### config.mk
export PLATFORM = ihp-sg13g2
export DESIGN_NAME = if_fetch_stage
export DESIGN_NICKNAME = d
export VERILOG_FILES = /design/src/rtl/mips_defs.sv /design/src/rtl/fetch_fifo.sv /design/src/rtl/if_fetch_stage.sv
export SDC_FILE = /design/constraint.sdc
export NUM_CORES = 1
export LEC_CHECK = 0
export BUFFER_PORTS_ARGS = -buffer_cell sg13g2_buf_1
export CAP_MARGIN = 20
export CORE_MARGIN = 22
export CORE_UTILIZATION = 55
export DETAILED_ROUTE_END_ITERATION = 8
export HOLD_SLACK_MARGIN = 0.1
export PLACE_DENSITY = 0.8
export SLEW_MARGIN = 20
export SYNTH_ARGS = -nofsm -noshare
export SYNTH_HDL_FRONTEND = slang
export SYNTH_SLANG_ARGS = --single-unit
### constraint.sdc
create_clock -name clk -period 1.95 [get_ports clk]
set_input_delay 0.195 -clock clk [delete_from_list [all_inputs] [get_ports clk]]
set_output_delay 0.195 -clock clk [all_outputs]
set_load 0.01 [all_outputs]
### src/rtl/mips_defs.sv
// Shared MIPS definitions: widths, opcodes and the fetch-buffer entry layout.
`timescale 1ns/1ps
package mips_defs;

    localparam int INSTR_W = 32;
    localparam int ADDR_W  = 32;

    localparam logic [5:0] OP_RTYPE = 6'h00;
    localparam logic [5:0] OP_J     = 6'h02;
    localparam logic [5:0] OP_JAL   = 6'h03;
    localparam logic [5:0] OP_BEQ   = 6'h04;
    localparam logic [5:0] OP_BNE   = 6'h05;
    localparam logic [5:0] OP_ADDI  = 6'h08;
    localparam logic [5:0] OP_LW    = 6'h23;
    localparam logic [5:0] OP_SW    = 6'h2B;

    localparam logic [INSTR_W-1:0] NOP = 32'h0000_0000;

    typedef struct packed {
        logic [ADDR_W-1:0]  pc4;
        logic [INSTR_W-1:0] instr;
    } fetch_entry_t;

    function automatic logic [5:0] opcode_of(input logic [INSTR_W-1:0] w);
        return w[31:26];
    endfunction

endpackage

### src/rtl/fetch_fifo.sv
// Fetch buffer: DEPTH entries of {pc4, instr} with push/pop/flush and occupancy.
`timescale 1ns/1ps
module fetch_fifo
    import mips_defs::*;
#(
    parameter int DEPTH = 2
) (
    input  logic                   clk,
    input  logic                   rst_n,
    input  logic                   i_push,
    input  fetch_entry_t           i_data,
    input  logic                   i_pop,
    input  logic                   i_flush,
    output fetch_entry_t           o_head,
    output logic [$clog2(DEPTH):0] o_count,
    output logic                   o_empty
);

    localparam int AW = $clog2(DEPTH);
    localparam logic [AW:0] DEPTH_C = (AW+1)'(DEPTH);

    fetch_entry_t r_mem [DEPTH];
    logic [AW-1:0] r_wr;
    logic [AW-1:0] r_rd;
    logic [AW:0]   r_count;
    logic          w_push;
    logic          w_pop;

    assign w_pop  = i_pop && (r_count != '0);
    assign w_push = i_push && ((r_count != DEPTH_C) || w_pop);

    // Flush only rewinds pointers; stale data stays behind the cleared valid.
    always_ff @(posedge clk or negedge rst_n) begin
        if (!rst_n) begin
            for (int i = 0; i < DEPTH; i++) begin
                r_mem[i] <= '{pc4: '0, instr: NOP};
            end
            r_wr    <= '0;
            r_rd    <= '0;
            r_count <= '0;
        end else if (i_flush) begin
            r_wr    <= '0;
            r_rd    <= '0;
            r_count <= '0;
        end else begin
            if (w_push) begin
                r_mem[r_wr] <= i_data;
                r_wr        <= r_wr + 1'b1;
            end
            if (w_pop) begin
                r_rd <= r_rd + 1'b1;
            end
            r_count <= r_count + (AW+1)'(w_push) - (AW+1)'(w_pop);
        end
    end

    assign o_head  = r_mem[r_rd];
    assign o_count = r_count;
    assign o_empty = (r_count == '0);

endmodule

### src/rtl/if_fetch_stage.sv
// Instruction fetch stage: PC, credit-limited imem requests, IF/ID buffer.
// Define IF_PERF_CNT_EN to add perf_fetch_cnt / perf_flush_cnt outputs.
`timescale 1ns/1ps
module if_fetch_stage
    import mips_defs::*;
#(
    parameter logic [31:0] RESET_PC   = 32'h0000_0000,
    parameter int          FIFO_DEPTH = 2
) (
    input  logic               clk,
    input  logic               rst_n,
    output logic               imem_req_valid,
    input  logic               imem_req_ready,
    output logic [ADDR_W-1:0]  imem_req_addr,
    input  logic               imem_rsp_valid,
    input  logic [INSTR_W-1:0] imem_rsp_data,
    input  logic               redirect_valid,
    input  logic [ADDR_W-1:0]  redirect_pc,
    output logic               ifid_valid,
    input  logic               ifid_ready,
    output logic [INSTR_W-1:0] ifid_instr,
    output logic [5:0]         ifid_opcode,
    output logic [ADDR_W-1:0]  ifid_pc4
`ifdef IF_PERF_CNT_EN
    ,
    output logic [31:0]        perf_fetch_cnt,
    output logic [31:0]        perf_flush_cnt
`endif
);

    localparam int CW = $clog2(FIFO_DEPTH) + 1;
    localparam logic [CW:0] DEPTH_C = (CW+1)'(FIFO_DEPTH);
    localparam logic [ADDR_W-1:0] PC0 = RESET_PC & ~32'd3;

    logic              r_started;
    logic [ADDR_W-1:0] r_pc;
    logic [ADDR_W-1:0] r_rsp_pc;
    logic [CW-1:0]     r_inflight;
    logic [CW-1:0]     r_drop;

    logic [CW-1:0]     w_count;
    logic [CW:0]       w_used;
    logic              w_empty;
    logic              w_hs;
    logic              w_rsp;
    logic              w_dropping;
    logic              w_push;
    logic              w_pop;
    logic [ADDR_W-1:0] w_redir_pc;
    fetch_entry_t      w_head;
    fetch_entry_t      w_push_data;

    assign w_redir_pc = redirect_pc & ~32'd3;
    assign w_pop      = ifid_valid && ifid_ready;

    // A pop this cycle frees a slot, so the credit check sees it already.
    assign w_used = {1'b0, r_inflight} + {1'b0, w_count} - (CW+1)'(w_pop);
    assign imem_req_valid = r_started && !redirect_valid && (w_used < DEPTH_C);
    assign imem_req_addr  = r_pc;
    assign w_hs           = imem_req_valid && imem_req_ready;

    // Responses with nothing outstanding belong to a pre-reset request.
    assign w_rsp       = imem_rsp_valid && (r_inflight != '0);
    assign w_dropping  = (r_drop != '0);
    assign w_push      = w_rsp && !w_dropping && !redirect_valid;
    assign w_push_data = '{pc4: r_rsp_pc + 32'd4, instr: imem_rsp_data};

    always_ff @(posedge clk or negedge rst_n) begin
        if (!rst_n) begin
            r_started  <= 1'b0;
            r_pc       <= PC0;
            r_rsp_pc   <= PC0;
            r_inflight <= '0;
            r_drop     <= '0;
        end else begin
            r_started  <= 1'b1;
            r_inflight <= r_inflight + CW'(w_hs) - CW'(w_rsp);
            if (redirect_valid) begin
                r_pc     <= w_redir_pc;
                r_rsp_pc <= w_redir_pc;
                r_drop   <= r_inflight - CW'(w_rsp);
            end else begin
                if (w_hs) begin
                    r_pc <= r_pc + 32'd4;
                end
                if (w_push) begin
                    r_rsp_pc <= r_rsp_pc + 32'd4;
                end
                if (w_rsp && w_dropping) begin
                    r_drop <= r_drop - 1'b1;
                end
            end
        end
    end

    fetch_fifo #(
        .DEPTH (FIFO_DEPTH)
    ) u_fifo (
        .clk     (clk),
        .rst_n   (rst_n),
        .i_push  (w_push),
        .i_data  (w_push_data),
        .i_pop   (w_pop),
        .i_flush (redirect_valid),
        .o_head  (w_head),
        .o_count (w_count),
        .o_empty (w_empty)
    );

    assign ifid_valid  = !w_empty;
    assign ifid_instr  = w_head.instr;
    assign ifid_opcode = opcode_of(w_head.instr);
    assign ifid_pc4    = w_head.pc4;

`ifdef IF_PERF_CNT_EN
    logic [31:0] r_fetch_cnt;
    logic [31:0] r_flush_cnt;
    logic        w_discard;

    assign w_discard = w_rsp && (w_dropping || redirect_valid);

    always_ff @(posedge clk or negedge rst_n) begin
        if (!rst_n) begin
            r_fetch_cnt <= '0;
            r_flush_cnt <= '0;
        end else begin
            r_fetch_cnt <= r_fetch_cnt + 32'(w_pop);
            r_flush_cnt <= r_flush_cnt + 32'(redirect_valid) + 32'(w_discard);
        end
    end

    assign perf_fetch_cnt = r_fetch_cnt;
    assign perf_flush_cnt = r_flush_cnt;
`endif

endmodule

==> reports/results.txt, run 1 <==
DR DRC count: 0
Crit path max-delay family: buffers and inverters
Vias in the first global route: 8,597
Peak VDD IR: 8.85 mV
Worst path bufs/invs: 3
Pin count of the biggest net entering global routing: 17
CTS tree: done
Post-DP HPWL: 28.5 mm
Rel. slew slack: 0.822
Crit path max-delay cell type: buf_1
Max_cap viols: 0
Max Clock Skew: 5.40 ps
Site Rows: 48
Worst Path Required: 1750 ps
Hold endpoint: u_fifo.r_wr$_DFFE_PN0P_
Worst Hold Class: input port to register
RSZ-0062 raised after global routing: no
Area Growth Syn to Fin: 19.3%
Initial core utilization: 0.560
Largest family of logic cells by synthesized area: simple AND/OR/NAND/NOR gates
Part of the cycle the worst path needs: 0.870
Gate power share: 0.167
Core Region: 33,400 µm²
WL/cell: 29.5 µm
Count of final setup violators: 0
Fmax: 0.589 GHz
Min-delay src: redirect_valid
Root Buffer: buf_8
Setup crit end kind: primary output
Die width: 229 µm
R2R depth: 5
Register share of total power: 0.545
Critical setup path kind: register to primary output
Worst hold slack: 124 ps
Tap cells: 0
Gpl congestion: 0.568
Clock buffer depth: 3
Buffers on Ports: 167
Mux cell area share after synthesis: 0.151
# H-tree levels: 5
Area of the mapped netlist: 18,700 µm²
GRT Residual Overflow: 0
Fill cells: 1,485
Yosys warns: 1
Average cell area after synthesis: 19.1 µm²
Critical Path AT: 1500 ps
Tightest Pin Transition: 446 ps
Xor/xnor share of the synthesized area: 0.0504
Final Instance Area: 22,400 µm²
Period minus WS final: 1700 ps
Worst skew pair latency: 370 ps
# clock sinks: 193
Proportion of layout cells with a drive suffix above 1: 0.0602
Post-route setup TNS: 0 ps
PD cells: 563 nW/µm²
Crit start category: register
Count of cell types in the netlist: 35
Critical path's most frequent cell: buf_1
Post-synthesis compound-gate area fraction: 0.0606
Final hold violation count: 0
RR Endpoint: u_fifo.r_mem[4]$_DFFE_PN0P_
R2R setup slack: 350 ps
WL Metal2: 19.4 mm
Total GRT Usage: 0.0972
Outcome: complete, but fails checks
Pint: 9.96 mW
Setup bufs post-CTS: 0
# IOs: 174
First-pass GRT wire length: 58.8 mm
Pins over their fanout limit: 1
DR iter-0 viols: 460
Cell breakdown of the critical path: buf_1 > buf_1 > mux2_1 > buf_1
Hold path cells: 2
Vias: 8,261
Leak: 864 nW
Switching power: 2.62 mW
Simple-gate share of the synthesized area: 0.160
Sequential element share of the synthesized area: 0.505
Die height: 229 µm
Yosys reg bits: 193
Placement Cell Area: 19,800 µm²
CP Max Fanout: 8
CTS clk-pin slew, worst paths: 30 ps
DR WL Metal3: 17.5 mm
CP peak stage delay: 280 ps
Failing checks: max-fanout violations
Total Wirelength: 38.2 mm
Post-route ant nets: 0
TritonCTS Buffers: 49
Vias/cell: 6.38
Initial antenna violation count: 0
Diodes inserted: 0
Syn Inst Count: 982
DR WL Metal4: 1.38 mm
Max layer used: Metal5
Nets: 1,366
Clock power frac: 0.288
Initial DRT Pass Iterations: 5
Switching Fraction: 0.208
FF-to-FF Start: r_inflight[0]$_DFF_PN0_
Die ar.: 52,200 µm²
Fin. max-slew vios: 0
power groups by stage:
stage / Sequential (mW) / Combinational, mW / Clock, mW
CTS: 6.84 / 2.09 / 3.66
finish: 6.86 / 2.10 / 3.62
global route: 6.92 / 2.31 / 3.82
floorplan: 6.76 / 1.33 / 0
detailed placement: 6.89 / 2.00 / 0
global placement: 6.85 / 1.95 / 0
through the flow:
stage	util	worst slack (ps)	power, mW	std cells
floorplan	-	672	8.09	985
global placement	0.593	348	8.79	1182
detailed placement	0.593	339	8.88	1182
CTS	0.669	267	12.6	1295
global route	0.669	181	13.1	1295
finish	0.669	253	12.6	1295
state kept, by name, indices dropped and copies added, names as in the netlist:
signal and flops:
u_fifo.o_count 2, u_fifo.r_wr 1, r_inflight 2, r_rsp_pc 30, u_fifo.r_mem 124, r_drop 2
imem_req_addr 30, r_started 1, u_fifo.r_rd 1
per-layer routing:
layer / vias to the layer above / global-route usage
Metal1: 4213 / -
Metal2: 3833 / 0.242
Metal3: 211 / 0.154
Metal4: 4 / 0.00264
Metal5: - / 0
synthesized netlist by cell type, drive strengths merged:
library cell / number / area, µm²
nor3: 17 / 176
and2: 9 / 81.6
a21oi: 20 / 181
mux2: 156 / 2830
xor2: 24 / 348
nor2b: 10 / 90.7
a221oi: 16 / 232
or3: 6 / 76.2
tiehi: 1 / 7.26
tielo: 1 / 7.26
and3: 8 / 102
nor4: 38 / 479
a21o: 1 / 12.7
nand3: 37 / 336
or4: 2 / 29.0
inv: 27 / 147
and4: 11 / 160
or2: 7 / 63.5
a22oi: 1 / 10.8
xnor2: 41 / 595
nand4: 27 / 294
o21ai: 77 / 699
nand2: 101 / 733
nor2: 40 / 298
nand2b: 4 / 36.3
nand3b: 4 / 50.8
buf: 103 / 1210
dfrbpq: 193 / 9450
cell usage in the layout (no fill, tap or decap), drive strengths merged, types with 11 or more instances in the layout:
cell	synthesis	final
nand3	37	37
dfrbpq	193	193
nand2	101	101
nor4	38	38
nor3	17	17
and4	11	11
nor2	40	40
inv	27	28
xor2	24	24
a21oi	20	20
buf	103	349
dlygate4sd3	0	63
mux2	156	156
xnor2	41	41
a221oi	16	16
o21ai	77	77
nand4	27	27
worst register-to-register path, delay by kind of cell, from the launching register on:
kind	cells	stage delay (ps)
and+or+nand+nor	2	550
buffers and inverters	1	290
DFF	1	250
muxes	1	230
AOI/OAI and AO/OA	1	150
kinds of logic after synthesis:
kind of cell / count (synthesis)
other cells: 2
compound gates: 115
buf+inv: 130
simple gates: 321
xor+xnor: 65
mux: 156
flops: 193
how the worst max path moves through the flow:
stage                                       startpoint                             to  cells past startpoint
final                          u_fifo.r_rd$_DFFE_PN0P_                 ifid_instr[27]                      4
after global routing           u_fifo.r_rd$_DFFE_PN0P_                 ifid_instr[27]                      4
after CTS                      u_fifo.r_rd$_DFFE_PN0P_                 ifid_instr[27]                      4
after detailed placement                redirect_valid    u_fifo.r_mem[4]$_DFFE_PN0P_                      5
after global placement                  redirect_valid    u_fifo.r_mem[4]$_DFFE_PN0P_                      5
after floorplan           imem_req_addr[3]$_DFFE_PN0P_  imem_req_addr[24]$_DFFE_PN0P_                      8
layout make-up:
class,count,area (µm²),share of cell area
Clock buffer,49,1500,0.0673
Sequential cell,193,9450,0.423
Timing Repair Buffer,363,3300,0.148
Clock inverter,1,5.44,0.000243
Tie cell,5,36.3,0.00162
Inverter,27,147,0.00657
Multi-Input combinational cell,657,7910,0.354
repair_timing:
action                                  CTS  global route
hold buffers                             63             0
resized for setup                         0             0
endpoints found under the setup margin    0             0
hold endpoints to repair                123             0
Power figures use the tool's default switching activity.
==> run 2, diff against run 1 <==
--- a/config.mk
+++ b/config.mk
@@ -11,7 +11,7 @@
 export CORE_UTILIZATION = 55
 export DETAILED_ROUTE_END_ITERATION = 8
 export HOLD_SLACK_MARGIN = 0.1
-export PLACE_DENSITY = 0.8
+export PLACE_DENSITY = 0.86
 export SLEW_MARGIN = 20
 export SYNTH_ARGS = -nofsm -noshare
 export SYNTH_HDL_FRONTEND = slang
==> run 2 against run 1 <==
The flow still finishes with violations (max-fanout violations). Sequential cell count stayed put. Sequential share of layout area hardly changed. Non-clock buffer count is 1 higher. Critical endpoint is now u_fifo.r_mem[38]$_DFFE_PN0P_. Largest power group unchanged. Highest routed layer is now Metal4.
==> reports/results.txt, run 2 (synthesized netlist as in run 1, its figures left out) <==
Worst skew pair latency: 380 ps (about the same)
Peak VDD IR: 15.9 mV (+80%)
Critical path's most frequent cell: o21ai_1
Vias: 8,357 (+1.2%)
Final hold violation count: 0 (unchanged)
CTS tree: done
Vias in the first global route: 8,498 (-1.2%)
Fin. max-slew vios: 0 (unchanged)
FF-to-FF Start: r_inflight[0]$_DFF_PN0_
Placement Cell Area: 19,800 µm² (about the same)
Post-DP HPWL: 28.9 mm (+1.5%)
GRT Residual Overflow: 0 (unchanged)
Die height: 229 µm (unchanged)
Worst Path Required: 2190 ps (+440 ps)
Tap cells: 0 (unchanged)
Largest register by flop count: u_fifo.r_mem
Root Buffer: buf_8
WL/cell: 30.5 µm (+3.5%)
Pin count of the biggest net entering global routing: 17 (unchanged)
Max reg flops: 124 (unchanged)
Leak: 877 nW (+1.5%)
Worst Hold Class: input port to register
Initial antenna violation count: 0 (unchanged)
Min-delay src: redirect_pc[31]
PD cells: 566 nW/µm² (+0.57%)
Failing checks: max-fanout violations
Total Wirelength: 39.6 mm (+3.5%)
Critical Path AT: 1900 ps (+400 ps)
Most common cell after layout, fill and taps aside: buf_1
Final Instance Area: 22,300 µm² (about the same)
Max_cap viols: 0 (unchanged)
Hold endpoint: r_rsp_pc[31]$_DFFE_PN0P_
# clock sinks: 193 (unchanged)
Die ar.: 52,200 µm² (unchanged)
Initial DRT Pass Iterations: 5 (unchanged)
Outcome: complete, but fails checks
Initial core utilization: 0.560 (unchanged)
Proportion of layout cells with a drive suffix above 1: 0.0617 (+0.00150)
Power, Total: 12.6 mW (+0.49%)
R2R depth: 7 (+2)
Post-route ant nets: 0 (unchanged)
CTS clk-pin slew, worst paths: 30 ps (about the same)
Area Growth Syn to Fin: 19.2% (about the same)
Core Region: 33,400 µm² (unchanged)
CP peak stage delay: 390 ps (+110 ps)
Diodes inserted: 0 (unchanged)
First-pass GRT wire length: 60.5 mm (+2.9%)
RSZ-0062 raised after global routing: no
Die width: 229 µm (unchanged)
Rel. slew slack: 0.848 (+0.0258)
# H-tree levels: 5 (unchanged)
Tightest Pin Transition: 382 ps (-64.6 ps)
Vias/cell: 6.45 (+1.1%)
Crit start category: input port
Setup crit end kind: register
Total GRT Usage: 0.100 (+0.00308)
Cell breakdown of the critical path: dlygate4sd3_1 > buf_1 > o21ai_1 > nor4_2 > nand3_1 > buf_4 > buf_2 > nand2_1 > o21ai_1
Site Rows: 48 (unchanged)
Commonest non-fill, non-tap cells in the layout: buf_1 (282), dfrbpq_1 (193), mux2_1 (156)
TritonCTS Buffers: 49 (unchanged)
Fmax: 0.605 GHz (+2.6%)
Count of final setup violators: 0 (unchanged)
Gpl congestion: 0.573 (+0.93%)
CP Max Fanout: 8 (unchanged)
Period minus WS final: 1650 ps (-43.4 ps)
DR DRC count: 0 (unchanged)
Max Clock Skew: 9.41 ps (+4.01 ps)
# IOs: 174 (unchanged)
Part of the cycle the worst path needs: 0.848 (-0.0223)
DR iter-0 viols: 505 (+9.8%)
Crit path max-delay cell type: nand3_1
Buffers on Ports: 167 (unchanged)
Pins over their fanout limit: 1 (unchanged)
Hold path cells: 3 (+1)
Post-route setup TNS: 0 ps (unchanged)
Critical setup path kind: input port to register
RR Endpoint: u_fifo.r_mem[38]$_DFFE_PN0P_
Nets: 1,367 (+0.073%)
R2R setup slack: 310 ps (-40 ps)
Clock buffer depth: 3 (unchanged)
Worst hold slack: 118 ps (-6.69 ps)
run 2: cell count changes in the layout (fill, tap and decap cells not counted):
cell           delta
buf_2             +4
buf_4             -1
buf_8             -1
dlygate4sd3_1     -1
run 2: stage by stage:
stage	cells	setup WS (ps)	util
6_report	1296	297	0.668
5_1_grt	1296	237	0.668
4_1_cts	1296	338	0.668
3_5_place_dp	1184	320	0.593
3_3_place_gp	1184	345	0.593
2_1_floorplan	985	672	-
run 2: metal layers:
| layer | routed length (µm) | GRT usage | up-vias |
|---|---|---|---|
| Metal1 | - | - | 4202 |
| Metal2 | 20400 | 0.251 | 3903 |
| Metal3 | 17800 | 0.158 | 252 |
| Metal4 | 1430 | 0.00255 | 0 |
| Metal5 | 0 | 0 | - |
run 2: critical path, delay by kind of cell:
family	cells	cell delay [ps]
AND/OR/NAND/NOR	3	740
buffers and inverters	4	770
AO/OA/AOI/OAI	2	190
run 2: final cells by class:
class | count | area (µm²)
fillers | 1445 | 11100
tie cells | 5 | 36.3
flip-flops and latches | 193 | 9450
inverters | 27 | 147
repair buffers | 364 | 3280
clock inverters | 1 | 5.44
multi-input cells | 657 | 7910
clock buffers | 49 | 1500
run 2: worst max-delay path by stage:
stage | from | to | slack (ps) | depth (start not counted)
CTS | r_inflight[0]$_DFF_PN0_ | imem_req_valid | 340 | 5
global placement | redirect_valid | u_fifo.r_mem[18]$_DFFE_PN0P_ | 340 | 5
global route | imem_rsp_valid | u_fifo.r_mem[38]$_DFFE_PN0P_ | 240 | 9
detailed placement | redirect_valid | u_fifo.r_mem[38]$_DFFE_PN0P_ | 320 | 7
finish | imem_rsp_valid | u_fifo.r_mem[38]$_DFFE_PN0P_ | 300 | 9
floorplan | imem_req_addr[3]$_DFFE_PN0P_ | imem_req_addr[24]$_DFFE_PN0P_ | 670 | 8
run 2: repair_timing:
item,in CTS,in global routing
hold buffers,62,0
hold endpoints to repair,123,0
resized for setup,0,0
setup buffers,0,0
endpoints found under the setup margin,0,0
run 2: report_power, final:
part           internal (mW)  switching, mW
sequential              6.48          0.379
combinational           1.04           1.08
clock                   2.44           1.22
total                   9.96           2.68
